$ cat config.mk
export PLATFORM = ihp-sg13g2
export DESIGN_NAME = gshare_pred
export DESIGN_NICKNAME = d
export VERILOG_FILES = /design/src/rtl/bp_pkg.sv /design/src/rtl/bp_counter_table.sv /design/src/rtl/gshare_pred.sv
export SDC_FILE = /design/constraint.sdc
export NUM_CORES = 1
export LEC_CHECK = 0
export ABC_AREA = 1
export BUFFER_PORTS_ARGS = -buffer_cell sg13g2_buf_4
export CAP_MARGIN = 5
export CELL_PAD_IN_SITES_DETAIL_PLACEMENT = 0
export CELL_PAD_IN_SITES_GLOBAL_PLACEMENT = 1
export CORE_UTILIZATION = 35
export DETAILED_ROUTE_END_ITERATION = 8
export MAX_ROUTING_LAYER = Metal4
export PLACE_DENSITY_LB_ADDON = 0.1
export SETUP_SLACK_MARGIN = 0.15
export SLEW_MARGIN = 15
export SYNTH_ARGS = -nofsm -noshare
export SYNTH_HDL_FRONTEND = slang
export SYNTH_HIERARCHICAL = 1
export SYNTH_SLANG_ARGS = --single-unit
$ cat constraint.sdc
create_clock -name clk -period 2.9 [get_ports clk]
set_clock_uncertainty 0.2 [all_clocks]
set_input_delay 0.29 -clock clk [delete_from_list [all_inputs] [get_ports clk]]
set_output_delay 0.29 -clock clk [all_outputs]
set_load 0.1 [all_outputs]
$ cat src/rtl/bp_pkg.sv
// Shared definitions for the gshare branch predictor.
//   bp_state_e  : table-initialisation FSM state
//   bp_idx_w    : table index width for a given hash mode
//   bp_hash     : PC/history hash to table index (32-bit result, caller truncates)
//   bp_ctr_next : saturating counter update
package bp_pkg;

  typedef enum logic {StInit, StRun} bp_state_e;

  // Index width: concatenation needs both fields side by side; XOR needs the wider of the two.
  function automatic int unsigned bp_idx_w(input int unsigned mode, input int unsigned ghr_w,
                                           input int unsigned pc_w);
    if (mode == 0) return ghr_w + pc_w;
    return (ghr_w > pc_w) ? ghr_w : pc_w;
  endfunction

  // pc_bits and ghr arrive zero-extended. Mode 0: {pc_bits, ghr}; mode 1: pc_bits ^ ghr.
  function automatic logic [31:0] bp_hash(input logic mode, input logic [31:0] pc_bits,
                                          input logic [31:0] ghr, input int unsigned ghr_w);
    if (!mode) return (pc_bits << ghr_w) | ghr;
    return pc_bits ^ ghr;
  endfunction

  // Counters are carried zero-extended to 4 bits; ctr_w sets the saturation ceiling.
  function automatic logic [3:0] bp_ctr_next(input logic [3:0] ctr, input logic taken,
                                             input int unsigned ctr_w);
    logic [4:0] max_w;
    logic [3:0] max_v;
    max_w = (5'd1 << ctr_w) - 5'd1;
    max_v = max_w[3:0];
    if (taken && (ctr < max_v)) return ctr + 4'd1;
    if (!taken && (ctr != 4'd0)) return ctr - 4'd1;
    return ctr;
  endfunction

endpackage

$ cat src/rtl/bp_counter_table.sv
// Pattern table of saturating counters.
//   clk            : clock
//   rd_idx_i/rd_ctr_o : combinational fetch read port (no write bypass)
//   init_we_i, init_idx_i, init_val_i : initialisation write, has priority
//   train_we_i, train_idx_i, train_taken_i : training read-modify-write
// Contents are undefined until the initialisation sweep completes.
module bp_counter_table
  import bp_pkg::*;
#(
  parameter int unsigned IDX_W = 8,
  parameter int unsigned CTR_W = 2
) (
  input  logic             clk,
  input  logic [IDX_W-1:0] rd_idx_i,
  output logic [CTR_W-1:0] rd_ctr_o,
  input  logic             init_we_i,
  input  logic [IDX_W-1:0] init_idx_i,
  input  logic [CTR_W-1:0] init_val_i,
  input  logic             train_we_i,
  input  logic [IDX_W-1:0] train_idx_i,
  input  logic             train_taken_i
);

  localparam int unsigned Depth = 1 << IDX_W;

  logic [CTR_W-1:0] mem_q [Depth];

  logic             we;
  logic [IDX_W-1:0] waddr;
  logic [CTR_W-1:0] wdata;
  logic [CTR_W-1:0] train_cur;
  logic [3:0]       train_cur4;
  logic [3:0]       train_nxt4;

  assign rd_ctr_o  = mem_q[rd_idx_i];
  assign train_cur = mem_q[train_idx_i];

  always_comb begin
    train_cur4                = '0;
    train_cur4[CTR_W-1:0]     = train_cur;
    train_nxt4                = bp_ctr_next(train_cur4, train_taken_i, CTR_W);
    we                        = init_we_i | train_we_i;
    waddr                     = train_idx_i;
    wdata                     = train_nxt4[CTR_W-1:0];
    if (init_we_i) begin
      waddr = init_idx_i;
      wdata = init_val_i;
    end
  end

  always_ff @(posedge clk) begin
    if (we) mem_q[waddr] <= wdata;
  end

  logic unused_nxt;
  assign unused_nxt = ^train_nxt4;

endmodule

$ cat src/rtl/gshare_pred.sv
// gshare global-history branch predictor.
//   clk, rst (async, active-low)
//   Fetch : pcF -> registered prediction in Decode
//   Decode: stallD, flushD, branchD -> pred_takeD, ghr_snapD
//   Memory: branchM, pcM, actual_takeM, pred_takeM, ghr_snapM (training / recovery)
//   Status: ready (table initialised), branch_cnt, mispred_cnt
module gshare_pred
  import bp_pkg::*;
#(
  parameter int unsigned GHR_W     = 8,
  parameter int unsigned PC_IDX_W  = 4,
  parameter int unsigned CTR_W     = 2,
  parameter int unsigned HASH_MODE = 1,
  parameter int unsigned INIT_CTR  = (1 << (CTR_W - 1)) - 1
) (
  input  logic             clk,
  input  logic             rst,
  input  logic [31:0]      pcF,
  input  logic             stallD,
  input  logic             flushD,
  input  logic             branchD,
  output logic             pred_takeD,
  output logic [GHR_W-1:0] ghr_snapD,
  input  logic             branchM,
  input  logic [31:0]      pcM,
  input  logic             actual_takeM,
  input  logic             pred_takeM,
  input  logic [GHR_W-1:0] ghr_snapM,
  output logic             ready,
  output logic [31:0]      branch_cnt,
  output logic [31:0]      mispred_cnt
);

  localparam int unsigned      IDX_W   = bp_idx_w(HASH_MODE, GHR_W, PC_IDX_W);
  localparam logic [IDX_W-1:0] LastIdx = '1;
  localparam logic [CTR_W-1:0] InitVal = CTR_W'(INIT_CTR);
  localparam logic             HashSel = (HASH_MODE != 0);

  bp_state_e        state_q, state_d;
  logic [IDX_W-1:0] init_idx_q, init_idx_d;
  logic [GHR_W-1:0] ghr_q, ghr_d;
  logic             pred_q, pred_d;
  logic [GHR_W-1:0] snap_q, snap_d;
  logic [31:0]      bcnt_q, bcnt_d;
  logic [31:0]      mcnt_q, mcnt_d;

  logic             init_we;
  logic             misp;
  logic             train_we;
  logic [31:0]      fhash, mhash;
  logic [IDX_W-1:0] fetch_idx, train_idx;
  logic [CTR_W-1:0] fetch_ctr;

  // Index hashing: both ports use the same function so training lands where fetch looked.
  assign fhash     = bp_hash(HashSel, 32'(pcF[PC_IDX_W+1:2]), 32'(ghr_q), GHR_W);
  assign mhash     = bp_hash(HashSel, 32'(pcM[PC_IDX_W+1:2]), 32'(ghr_snapM), GHR_W);
  assign fetch_idx = fhash[IDX_W-1:0];
  assign train_idx = mhash[IDX_W-1:0];

  assign ready    = (state_q == StRun);
  assign misp     = ready & branchM & (pred_takeM ^ actual_takeM);
  assign train_we = ready & branchM;

  bp_counter_table #(
    .IDX_W (IDX_W),
    .CTR_W (CTR_W)
  ) u_table (
    .clk           (clk),
    .rd_idx_i      (fetch_idx),
    .rd_ctr_o      (fetch_ctr),
    .init_we_i     (init_we),
    .init_idx_i    (init_idx_q),
    .init_val_i    (InitVal),
    .train_we_i    (train_we),
    .train_idx_i   (train_idx),
    .train_taken_i (actual_takeM)
  );

  // Initialisation sweep: one entry per cycle, then park in StRun.
  always_comb begin
    state_d    = state_q;
    init_idx_d = init_idx_q;
    init_we    = 1'b0;
    unique case (state_q)
      StInit: begin
        init_we    = 1'b1;
        init_idx_d = init_idx_q + 1'b1;
        if (init_idx_q == LastIdx) begin
          state_d    = StRun;
          init_idx_d = '0;
        end
      end
      StRun: ;
      default: state_d = StInit;
    endcase
  end

  assign pred_takeD = branchD & pred_q & ready;
  assign ghr_snapD  = snap_q;

  // Speculative history; a mispredict restores from the snapshot and drops any D shift.
  always_comb begin
    ghr_d = ghr_q;
    if (!ready) begin
      ghr_d = '0;
    end else if (misp) begin
      ghr_d = {ghr_snapM[GHR_W-2:0], actual_takeM};
    end else if (branchD && !stallD && !flushD) begin
      ghr_d = {ghr_q[GHR_W-2:0], pred_takeD};
    end
  end

  always_comb begin
    pred_d = pred_q;
    snap_d = snap_q;
    if (flushD) begin
      pred_d = 1'b0;
      snap_d = '0;
    end else if (!stallD) begin
      pred_d = fetch_ctr[CTR_W-1];
      snap_d = ghr_q;
    end
  end

  always_comb begin
    bcnt_d = bcnt_q;
    mcnt_d = mcnt_q;
    if (train_we) bcnt_d = bcnt_q + 32'd1;
    if (misp)     mcnt_d = mcnt_q + 32'd1;
  end

  always_ff @(posedge clk or negedge rst) begin
    if (!rst) begin
      state_q    <= StInit;
      init_idx_q <= '0;
      ghr_q      <= '0;
      pred_q     <= 1'b0;
      snap_q     <= '0;
      bcnt_q     <= '0;
      mcnt_q     <= '0;
    end else begin
      state_q    <= state_d;
      init_idx_q <= init_idx_d;
      ghr_q      <= ghr_d;
      pred_q     <= pred_d;
      snap_q     <= snap_d;
      bcnt_q     <= bcnt_d;
      mcnt_q     <= mcnt_d;
    end
  end

  assign branch_cnt  = bcnt_q;
  assign mispred_cnt = mcnt_q;

  logic unused_bits;
  assign unused_bits = ^{pcF[31:PC_IDX_W+2], pcF[1:0], pcM[31:PC_IDX_W+2], pcM[1:0],
                         fhash[31:IDX_W], mhash[31:IDX_W]};

endmodule

==> results.txt, run 1 <==
core footprint: 201000 um2
final worst-path cycle share: 0.926
insertion delay to the later sink of the worst-skew pair: 0.36 ns
max-fanout violation count: 1
LEAKAGE: 7810 nW
RD Place Congestion: 0.545
Yosys warnings: 4
Mapped Cells: 4996
TritonCTS buffer count: 93
1st-pass router iterations: 5
HP Class: register to register
Well Taps: 0
ratio of cells with drive above 1 in the final layout: 0.277
drc violations: 0
RSZ-0062 raised after global routing: yes
DR vias: 32117
vias per inst: 5.38
die height: 486 um
CP required: 2.95 ns
wire per inst: 29.9 um
share of power burned in registers: 0.540
status: finished with violations
first-pass GRT wire length: 258000 um
clk sinks: 602
minimum clock period after layout: 2.69 ns
fmax: 372 MHz
Die Wd: 486 um
grt ovf: 0
violated checks: fanout limit
Buffers & Inverters on Critical Path: 10
vias in the first global route: 33213
syn_area_per_cell: 14.2 um2
Combinational Power Share: 0.094
Design Power: 20.9 mW
I/O pins: 154
ANT nets after route: 0
full die area: 236000 um2
Worst EP arrival: 2.73 ns
initial drt markers: 1451
CP dominant cell by count: nand3_1
delay of the slowest cell on the worst path: 0.15 ns
R2R Setup Slk: 0.45 ns
clock-pin slew on the worst setup and hold paths: 0.02 ns
Non-Filler Instances: 5971
CTS tree: done
fillers: 12860
clock share of power: 0.366
Max transition margin: 0.839
Final #Nets: 6048
slowest CP cell: buf_4
crit path launch type: input port
hpwl dp: 137000 um
initial antenna violation count: 1
final hold vios: 0
setup violators final: 0
Slew @ Worst Pin: 0.403 ns
# diodes: 0
sw frac: 0.187
pwr dens: 253 nW/um2
Root Buffer: buf_16
Area Growth Syn to Fin: 16.2%
crit path max fanout: 8
max cap viols: 0
Final Max Tran Viols: 0
placed cells: 5835
H-tree depth: 4
PortBufs: 97
Crit Path Class: input port to register
Netlist Area Pre-Place: 71100 um2
Pint: 17.0 mW
Psw: 3.91 mW
drt total wl: 179000 um
initial core utilization: 0.354
crit end category: register
pin count of the biggest net entering global routing: 17
# rows: 118
delay-heaviest family, CP: buffers and inverters
Total GRT Usage: 0.134
maximum clock insertion buffer count: 3
Worst IR Drop VDD: 0.0185 V
-- cell type report --
class | count | area, um2 | share of cell area
clock buffers | 98 | 4450 | 0.0538
inverters | 616 | 3470 | 0.0419
multi-input cells | 3444 | 31700 | 0.383
flip-flops and latches | 602 | 29500 | 0.357
tie cells | 514 | 3730 | 0.0451
repair buffers | 697 | 9880 | 0.119
-- path summary, 6_finish.rpt --
check                               start               endpoint  depth (start not counted)
min                        branch_cnt[31]         branch_cnt[31]                          1
max reg2reg                      ghr_q[2]                 pred_q                         17
max                          ghr_snapM[2]  u_table/mem_q[247][1]                         25
max in group asynchronous             rst        mispred_cnt[25]                          5
min reg2reg                branch_cnt[31]         branch_cnt[31]                          1
min in group asynchronous             rst           ghr_snapD[6]                          2
-- worst register-to-register path: stages, from the launching register on --
cell and delay, ns:
dfrbpq_1 0.19, xor2_1 0.14, buf_8 0.12, inv_1 0.17
buf_4 0.18, buf_2 0.13, buf_1 0.13, o21ai_1 0.07
a21oi_1 0.08, nand3b_1 0.08, nand3_1 0.08, nand3_1 0.07
nand3_1 0.19, a21oi_1 0.12, nor2_1 0.05, o21ai_1 0.18
nand2_1 0.10, o21ai_1 0.04
-- cell usage in the layout, fill, tap and decap left out, types with 119 or more instances in the layout --
| cell | instances |
|---|---|
| a21oi_1 | 316 |
| buf_1 | 246 |
| buf_16 | 130 |
| buf_4 | 185 |
| buf_8 | 119 |
| dfrbpq_1 | 602 |
| inv_1 | 588 |
| nand2_1 | 838 |
| nand2_2 | 1015 |
| nand3_1 | 394 |
| nor2_1 | 287 |
| o21ai_1 | 283 |
| tiehi | 513 |
-- sequential cells by signal, indices dropped and copies added (netlist names) --
register / cells
init_idx_q: 8
ready: 1
u_table/mem_q: 512
ghr_snapD: 8
ghr_q: 8
branch_cnt: 32
mispred_cnt: 32
pred_q: 1
-- routing by layer --
layer / GRT usage / up-vias / routed length [um]
Metal5: - / - / 0
Metal4: 0.00379 / 0 / 5390
Metal1: - / 17372 / -
Metal2: 0.221 / 14303 / 90300
Metal3: 0.168 / 442 / 83100
-- stage by stage --
stage	hold WS, ns	TNS, ns	setup slack (ns)	util	instance area, um2
2_1_floorplan	0.0660	0	0.345	-	74900
3_3_place_gp	0.0734	-92.28	-0.261	0.385	77400
3_5_place_dp	0.0751	-190.85	-0.468	0.386	77400
4_1_cts	0.0198	0	0.180	0.409	82100
5_1_grt	0.0392	0	0.124	0.412	82700
6_report	0.0784	0	0.213	0.412	82700
-- power by group through the flow --
stage | clock network (mW) | registers, mW | logic, mW
after floorplan | 0 | 11.4 | 1.29
after global placement | 0 | 11.4 | 1.90
final | 7.64 | 11.3 | 1.97
after detailed placement | 0 | 11.4 | 1.90
after CTS | 7.76 | 11.3 | 1.92
after global routing | 8.07 | 11.3 | 2.17
-- what timing repair did --
action,CTS,global route
pin swaps,0,13
gates resized for setup,2,43
setup buffers,0,23
hold buffers,15,0
endpoints found under the hold margin,24,0
endpoints found under the setup margin,463,474
(Power assumes the default switching activity.)
==> inputs of run 2 (changes only) <==
--- a/config.mk
+++ b/config.mk
@@ -11,11 +11,11 @@
 export CELL_PAD_IN_SITES_DETAIL_PLACEMENT = 0
 export CELL_PAD_IN_SITES_GLOBAL_PLACEMENT = 1
 export CORE_UTILIZATION = 35
+export CTS_BUF_LIST = sg13g2_buf_8
 export DETAILED_ROUTE_END_ITERATION = 8
 export MAX_ROUTING_LAYER = Metal4
 export PLACE_DENSITY_LB_ADDON = 0.1
 export SETUP_SLACK_MARGIN = 0.15
-export SLEW_MARGIN = 15
 export SYNTH_ARGS = -nofsm -noshare
 export SYNTH_HDL_FRONTEND = slang
 export SYNTH_HIERARCHICAL = 1
==> results.txt, run 2 (synthesized netlist as in run 1, its figures left out) <==
commonest non-fill, non-tap cells in the layout: nand2_2, nand2_1, dfrbpq_1
delay-heaviest family, CP: buffers and inverters
H-tree depth: 4
Final WS setup: 0.197 ns
Well Taps: 0
drt total wl: 179000 um
Placement Setup Slack: -0.468 ns
RD Place Congestion: 0.545
Metal2 GRT Util: 0.221
# rows: 118
vias in the first global route: 33180
Crit Path Class: input port to register
R2R Path Start: ghr_q[1]
Final Max Tran Viols: 0
clk sinks: 602
ratio of cells with drive above 1 in the final layout: 0.276
Final #Nets: 6040
max-fanout violation count: 1
Min-Delay Endpoint: branch_cnt[31]
Worst setup startpoint: ghr_snapM[3]
# diodes: 0
CP dominant cell by count: nand3_1
grt ovf: 0
hpwl dp: 137000 um
Die Wd: 486 um
delay of the slowest cell on the worst path: 0.35 ns
most common cell after layout, fill and taps aside: nand2_2
initial core utilization: 0.354
initial drt markers: 1418
dpl cell area: 77400 um2
1st-pass router iterations: 5
Final Cell Area: 80400 um2
R2R cell count: 14
HP Class: register to register
initial antenna violation count: 1
maximum clock insertion buffer count: 3
violated checks: fanout limit
ANT nets after route: 0
final worst-path cycle share: 0.932
GRT Metal3 Usage: 0.168
Total GRT Usage: 0.134
Slew @ Worst Pin: 0.402 ns
full die area: 236000 um2
r2r endpoint: pred_q
min-delay src: branch_cnt[31]
LEAKAGE: 7890 nW
Root Buffer: buf_8
Max transition margin: 0.840
Buffers & Inverters on Critical Path: 10
pwr dens: 224 nW/um2
crit path max fanout: 8
crit path launch type: input port
pin count of the biggest net entering global routing: 17
die height: 486 um
CTS tree: done
Worst EP arrival: 2.79 ns
DR vias: 32130
insertion delay to the later sink of the worst-skew pair: 0.41 ns
wire per inst: 30.0 um
PortBufs: 97
drc violations: 0
gr busiest metal: Metal2
GR Metal4 Demand/Resource: 0.00398
Worst IR Drop VDD: 0.0196 V
Worst Hold Depth: 1
Critical Path, Cell by Cell: dlygate4sd3_1 -> buf_4 -> xor2_1 -> buf_8 -> buf_4 -> nand3_1 -> nand3_1 -> buf_4 -> nand3_1 -> nand3_1 -> buf_4 -> buf_1 -> nand3_1 -> nand2_1 -> nand2_1 -> nand2_1 -> nand2_2 -> buf_8 -> buf_8 -> buf_8 -> nand2_2 -> nand2_2
final hold vios: 0
max cap viols: 0
fmax: 370 MHz
vias per inst: 5.38
core footprint: 201000 um2
CP required: 2.98 ns
R2R Setup Slk: 0.39 ns
I/O pins: 154
Top reg by flops: u_table/mem_q
slowest CP cell: dlygate4sd3_1
Area Growth Syn to Fin: 13.0%
setup violators final: 0
crit end category: register
clock-pin slew on the worst setup and hold paths: 0.03 ns
max reg flops: 512
minimum clock period after layout: 2.70 ns
TritonCTS buffer count: 93
status: finished with violations
first-pass GRT wire length: 258000 um
RSZ-0062 raised after global routing: yes
run 2: cell count changes in the layout (fill, tap and decap cells not counted), sizes merged:
cell         change
buf             -13
inv              +5
dlygate4sd3      +4
run 2: report_power, final:
| group | switching, mW | total [mW] | internal, mW |
|---|---|---|---|
| Clock | 2.30 | 4.78 | 2.47 |
| Combinational | 1.15 | 1.95 | 0.802 |
| Sequential | 0.0304 | 11.2 | 11.2 |
| Total | 3.48 | 18.0 | 14.5 |
run 2: layer usage:
metal,up-vias,routed length [um]
Metal1,17355,-
Metal2,14308,90700
Metal3,467,83200
Metal4,0,4870
Metal5,-,0
run 2: worst reg2reg max path, stage by stage (launching register included):
cell and delay [ns]:
dfrbpq_1 0.20, xor2_1 0.30, buf_2 0.25, buf_1 0.27, a21oi_1 0.12, o21ai_1 0.06, and3_1 0.15, nor3_1 0.04
nor3_1 0.19, o21ai_1 0.16, a21oi_1 0.10, nor2_1 0.05, o21ai_1 0.16, nand2_1 0.09, o21ai_1 0.04
run 2: worst max-delay path by stage:
stage                            end  slack (ns)  cells past startpoint
2_1_floorplan         branch_cnt[27]        0.34                     14
3_3_place_gp   u_table/mem_q[249][0]       -0.26                     27
3_5_place_dp    u_table/mem_q[30][1]       -0.47                     26
4_1_cts         u_table/mem_q[22][1]        0.18                     21
5_1_grt        u_table/mem_q[195][0]        0.13                     27
6_report       u_table/mem_q[211][0]        0.20                     22
run 2: layout make-up:
cell class	instances	area [um2]
Clock buffer	97	2290
Clock inverter	5	29.0
Fill cell	13022	120000
Inverter	616	3470
Multi-Input combinational cell	3444	31700
Sequential cell	602	29500
Tie cell	514	3730
Timing Repair Buffer	689	9730
run 2: repair_timing:
item,4_1_cts,5_1_grt
pin swaps,0,9
endpoints found under the hold margin,25,0
gates cloned,0,0
hold buffers,19,0
setup buffers,0,11
setup endpoints to repair,417,434
gates resized for setup,2,35
run 2: per-stage QoR:
stage,util,hold WS [ns],cells,power [mW],TNS (ns)
finish,0.400,0.0808,5967,18.0,0
detailed placement,0.386,0.0751,5835,13.3,-190.85
global route,0.400,0.00314,5967,18.6,0
floorplan,-,0.0660,5507,12.6,0
global placement,0.385,0.0734,5833,13.3,-92.28
CTS,0.399,0.00396,5956,18.1,0
==> inputs of run 3 (changes only) <==
--- a/config.mk
+++ b/config.mk
@@ -8,13 +8,10 @@
 export ABC_AREA = 1
 export BUFFER_PORTS_ARGS = -buffer_cell sg13g2_buf_4
 export CAP_MARGIN = 5
-export CELL_PAD_IN_SITES_DETAIL_PLACEMENT = 0
-export CELL_PAD_IN_SITES_GLOBAL_PLACEMENT = 1
 export CORE_UTILIZATION = 35
-export CTS_BUF_LIST = sg13g2_buf_8
+export CTS_BUF_LIST = sg13g2_buf_4
 export DETAILED_ROUTE_END_ITERATION = 8
 export MAX_ROUTING_LAYER = Metal4
-export PLACE_DENSITY_LB_ADDON = 0.1
 export SETUP_SLACK_MARGIN = 0.15
 export SYNTH_ARGS = -nofsm -noshare
 export SYNTH_HDL_FRONTEND = slang
==> results.txt, run 3 (synthesized netlist as in run 1, its figures left out) <==
status: finished with violations
violated checks: fanout limit
minimum clock period after layout: 2.70 ns
pwr dens: 221 nW/um2
wire per inst: 26.6 um
insertion delay to the later sink of the worst-skew pair: 0.62 ns
TritonCTS buffer count: 165
CP dominant cell by count: nand3_1
grt ovf: 0
Worst IR Drop VDD: 0.00685 V
Placement Setup Slack: -0.0919 ns
core footprint: 201000 um2
initial antenna violation count: 0
Top reg by flops: u_table/mem_q
CP required: 3.18 ns
Root Buffer: buf_4
initial core utilization: 0.354
vias per inst: 5.50
initial drt markers: 2231
Well Taps: 0
CTS tree: done
final worst-path cycle share: 0.932
hpwl dp: 124000 um
full die area: 236000 um2
drc violations: 0
RD Place Congestion: 0.591
# rows: 118
commonest non-fill, non-tap cells in the layout: nand2_2, nand2_1, inv_1
Final WS setup: 0.198 ns
crit end category: register
# diodes: 0
Total GRT Usage: 0.120
drt total wl: 161000 um
Max transition margin: 0.818
1st-pass router iterations: 5
Metal3 WL: 70600 um
maximum clock insertion buffer count: 4
delay of the slowest cell on the worst path: 0.35 ns
Metal4 WL: 7050 um
setup violators final: 0
PortBufs: 97
final setup TNS: 0 ns
pin count of the biggest net entering global routing: 17
ANT nets after route: 0
Slew @ Worst Pin: 0.457 ns
I/O pins: 154
most common cell after layout, fill and taps aside: nand2_2
vias in the first global route: 33236
clk sinks: 602
Critical Path, Cell by Cell: dlygate4sd3_1 -> buf_4 -> xor2_1 -> buf_8 -> buf_16 -> buf_1 -> buf_1 -> a21oi_1 -> o21ai_1 -> nand3_1 -> nand3_1 -> nand3_1 -> nand3_1 -> nand3_1 -> buf_1 -> nand3_1 -> nand2_1 -> nand2_1 -> nand2_1 -> nand2_2 -> buf_8 -> buf_2 -> nand2_2 -> nand2_2
die height: 486 um
max-fanout violation count: 1
wire length on Metal2: 83700 um
Final Max Tran Viols: 0
RSZ-0062 raised after global routing: yes
LEAKAGE: 7930 nW
Crit Path Class: input port to register
crit path launch type: input port
fmax: 370 MHz
HP Class: register to register
final hold vios: 0
Worst EP arrival: 2.99 ns
H-tree depth: 5
Final Cell Area: 80000 um2
Final #Nets: 6075
crit path max fanout: 8
dpl cell area: 76600 um2
Area Growth Syn to Fin: 12.5%
DR vias: 33345
ratio of cells with drive above 1 in the final layout: 0.276
Die Wd: 486 um
clock-pin slew on the worst setup and hold paths: 0.04 ns
first-pass GRT wire length: 241000 um
max reg flops: 512
max cap viols: 0
slowest CP cell: dlygate4sd3_1
-- run 3: changes by cell type in the layout (fill, tap and decap cells not counted), sizes merged --
cell / change
inv: +54
buf: +35
dlygate4sd3: +8
-- run 3: worst paths after layout --
path	depth (start not counted)	slack, ns	start	to
setup / recovery	24	0.20	ghr_snapM[2]	u_table/mem_q[56][0]
hold / removal	1	0.09	branch_cnt[31]	branch_cnt[31]
setup reg to reg	15	0.36	ghr_q[2]	pred_q
hold reg to reg	1	0.09	branch_cnt[31]	branch_cnt[31]
max in group asynchronous	5	1.69	rst	mispred_cnt[25]
min in group asynchronous	3	0.23	rst	branch_cnt[19]
-- run 3: cell type report --
| type | instances | area, um2 |
|---|---|---|
| clock buffers | 177 | 2570 |
| clock inverters | 59 | 367 |
| fillers | 12782 | 121000 |
| inverters | 616 | 3450 |
| multi-input cells | 3444 | 31700 |
| flip-flops and latches | 602 | 29500 |
| tie cells | 514 | 3730 |
| repair buffers | 652 | 8760 |
-- run 3: layer usage --
layer   share of wire  GRT usage  vias up
Metal1              -          -    17480
Metal2           0.52      0.212    14967
Metal3           0.44      0.140      898
Metal4          0.044    0.00231        0
Metal5              0          -        -
-- run 3: power breakdown --
part / internal, mW / switching [mW] / total [mW]
clock: 2.32 / 2.36 / 4.69
combinational: 0.695 / 1.09 / 1.78
sequential: 11.2 / 0.0293 / 11.2
-- run 3: what timing repair did --
item / 4_1_cts / 5_1_grt
endpoints found under the hold margin: 79 / 1
resized for setup: 0 / 5
hold buffers: 26 / 1
setup buffers: 0 / 5
setup endpoints to repair: 0 / 255
-- run 3: critical path: cells and delay by family --
| family | cells | cell delay [ns] |
|---|---|---|
| XOR/XNOR | 1 | 0.15 |
| AND/OR/NAND/NOR | 12 | 0.91 |
| buffers and inverters | 9 | 1.42 |
| AO/OA/AOI/OAI | 2 | 0.17 |
-- run 3: stage by stage --
stage	hold slack, ns	total power [mW]	utilization	cells
after detailed placement	0.0767	13.1	0.381	5796
after floorplan	0.0660	12.6	-	5507
after CTS	0.0230	17.7	0.398	6058
after global routing	0.0132	18.3	0.398	6064
after global placement	0.0730	13.1	0.381	5795
final	0.0884	17.7	0.398	6064
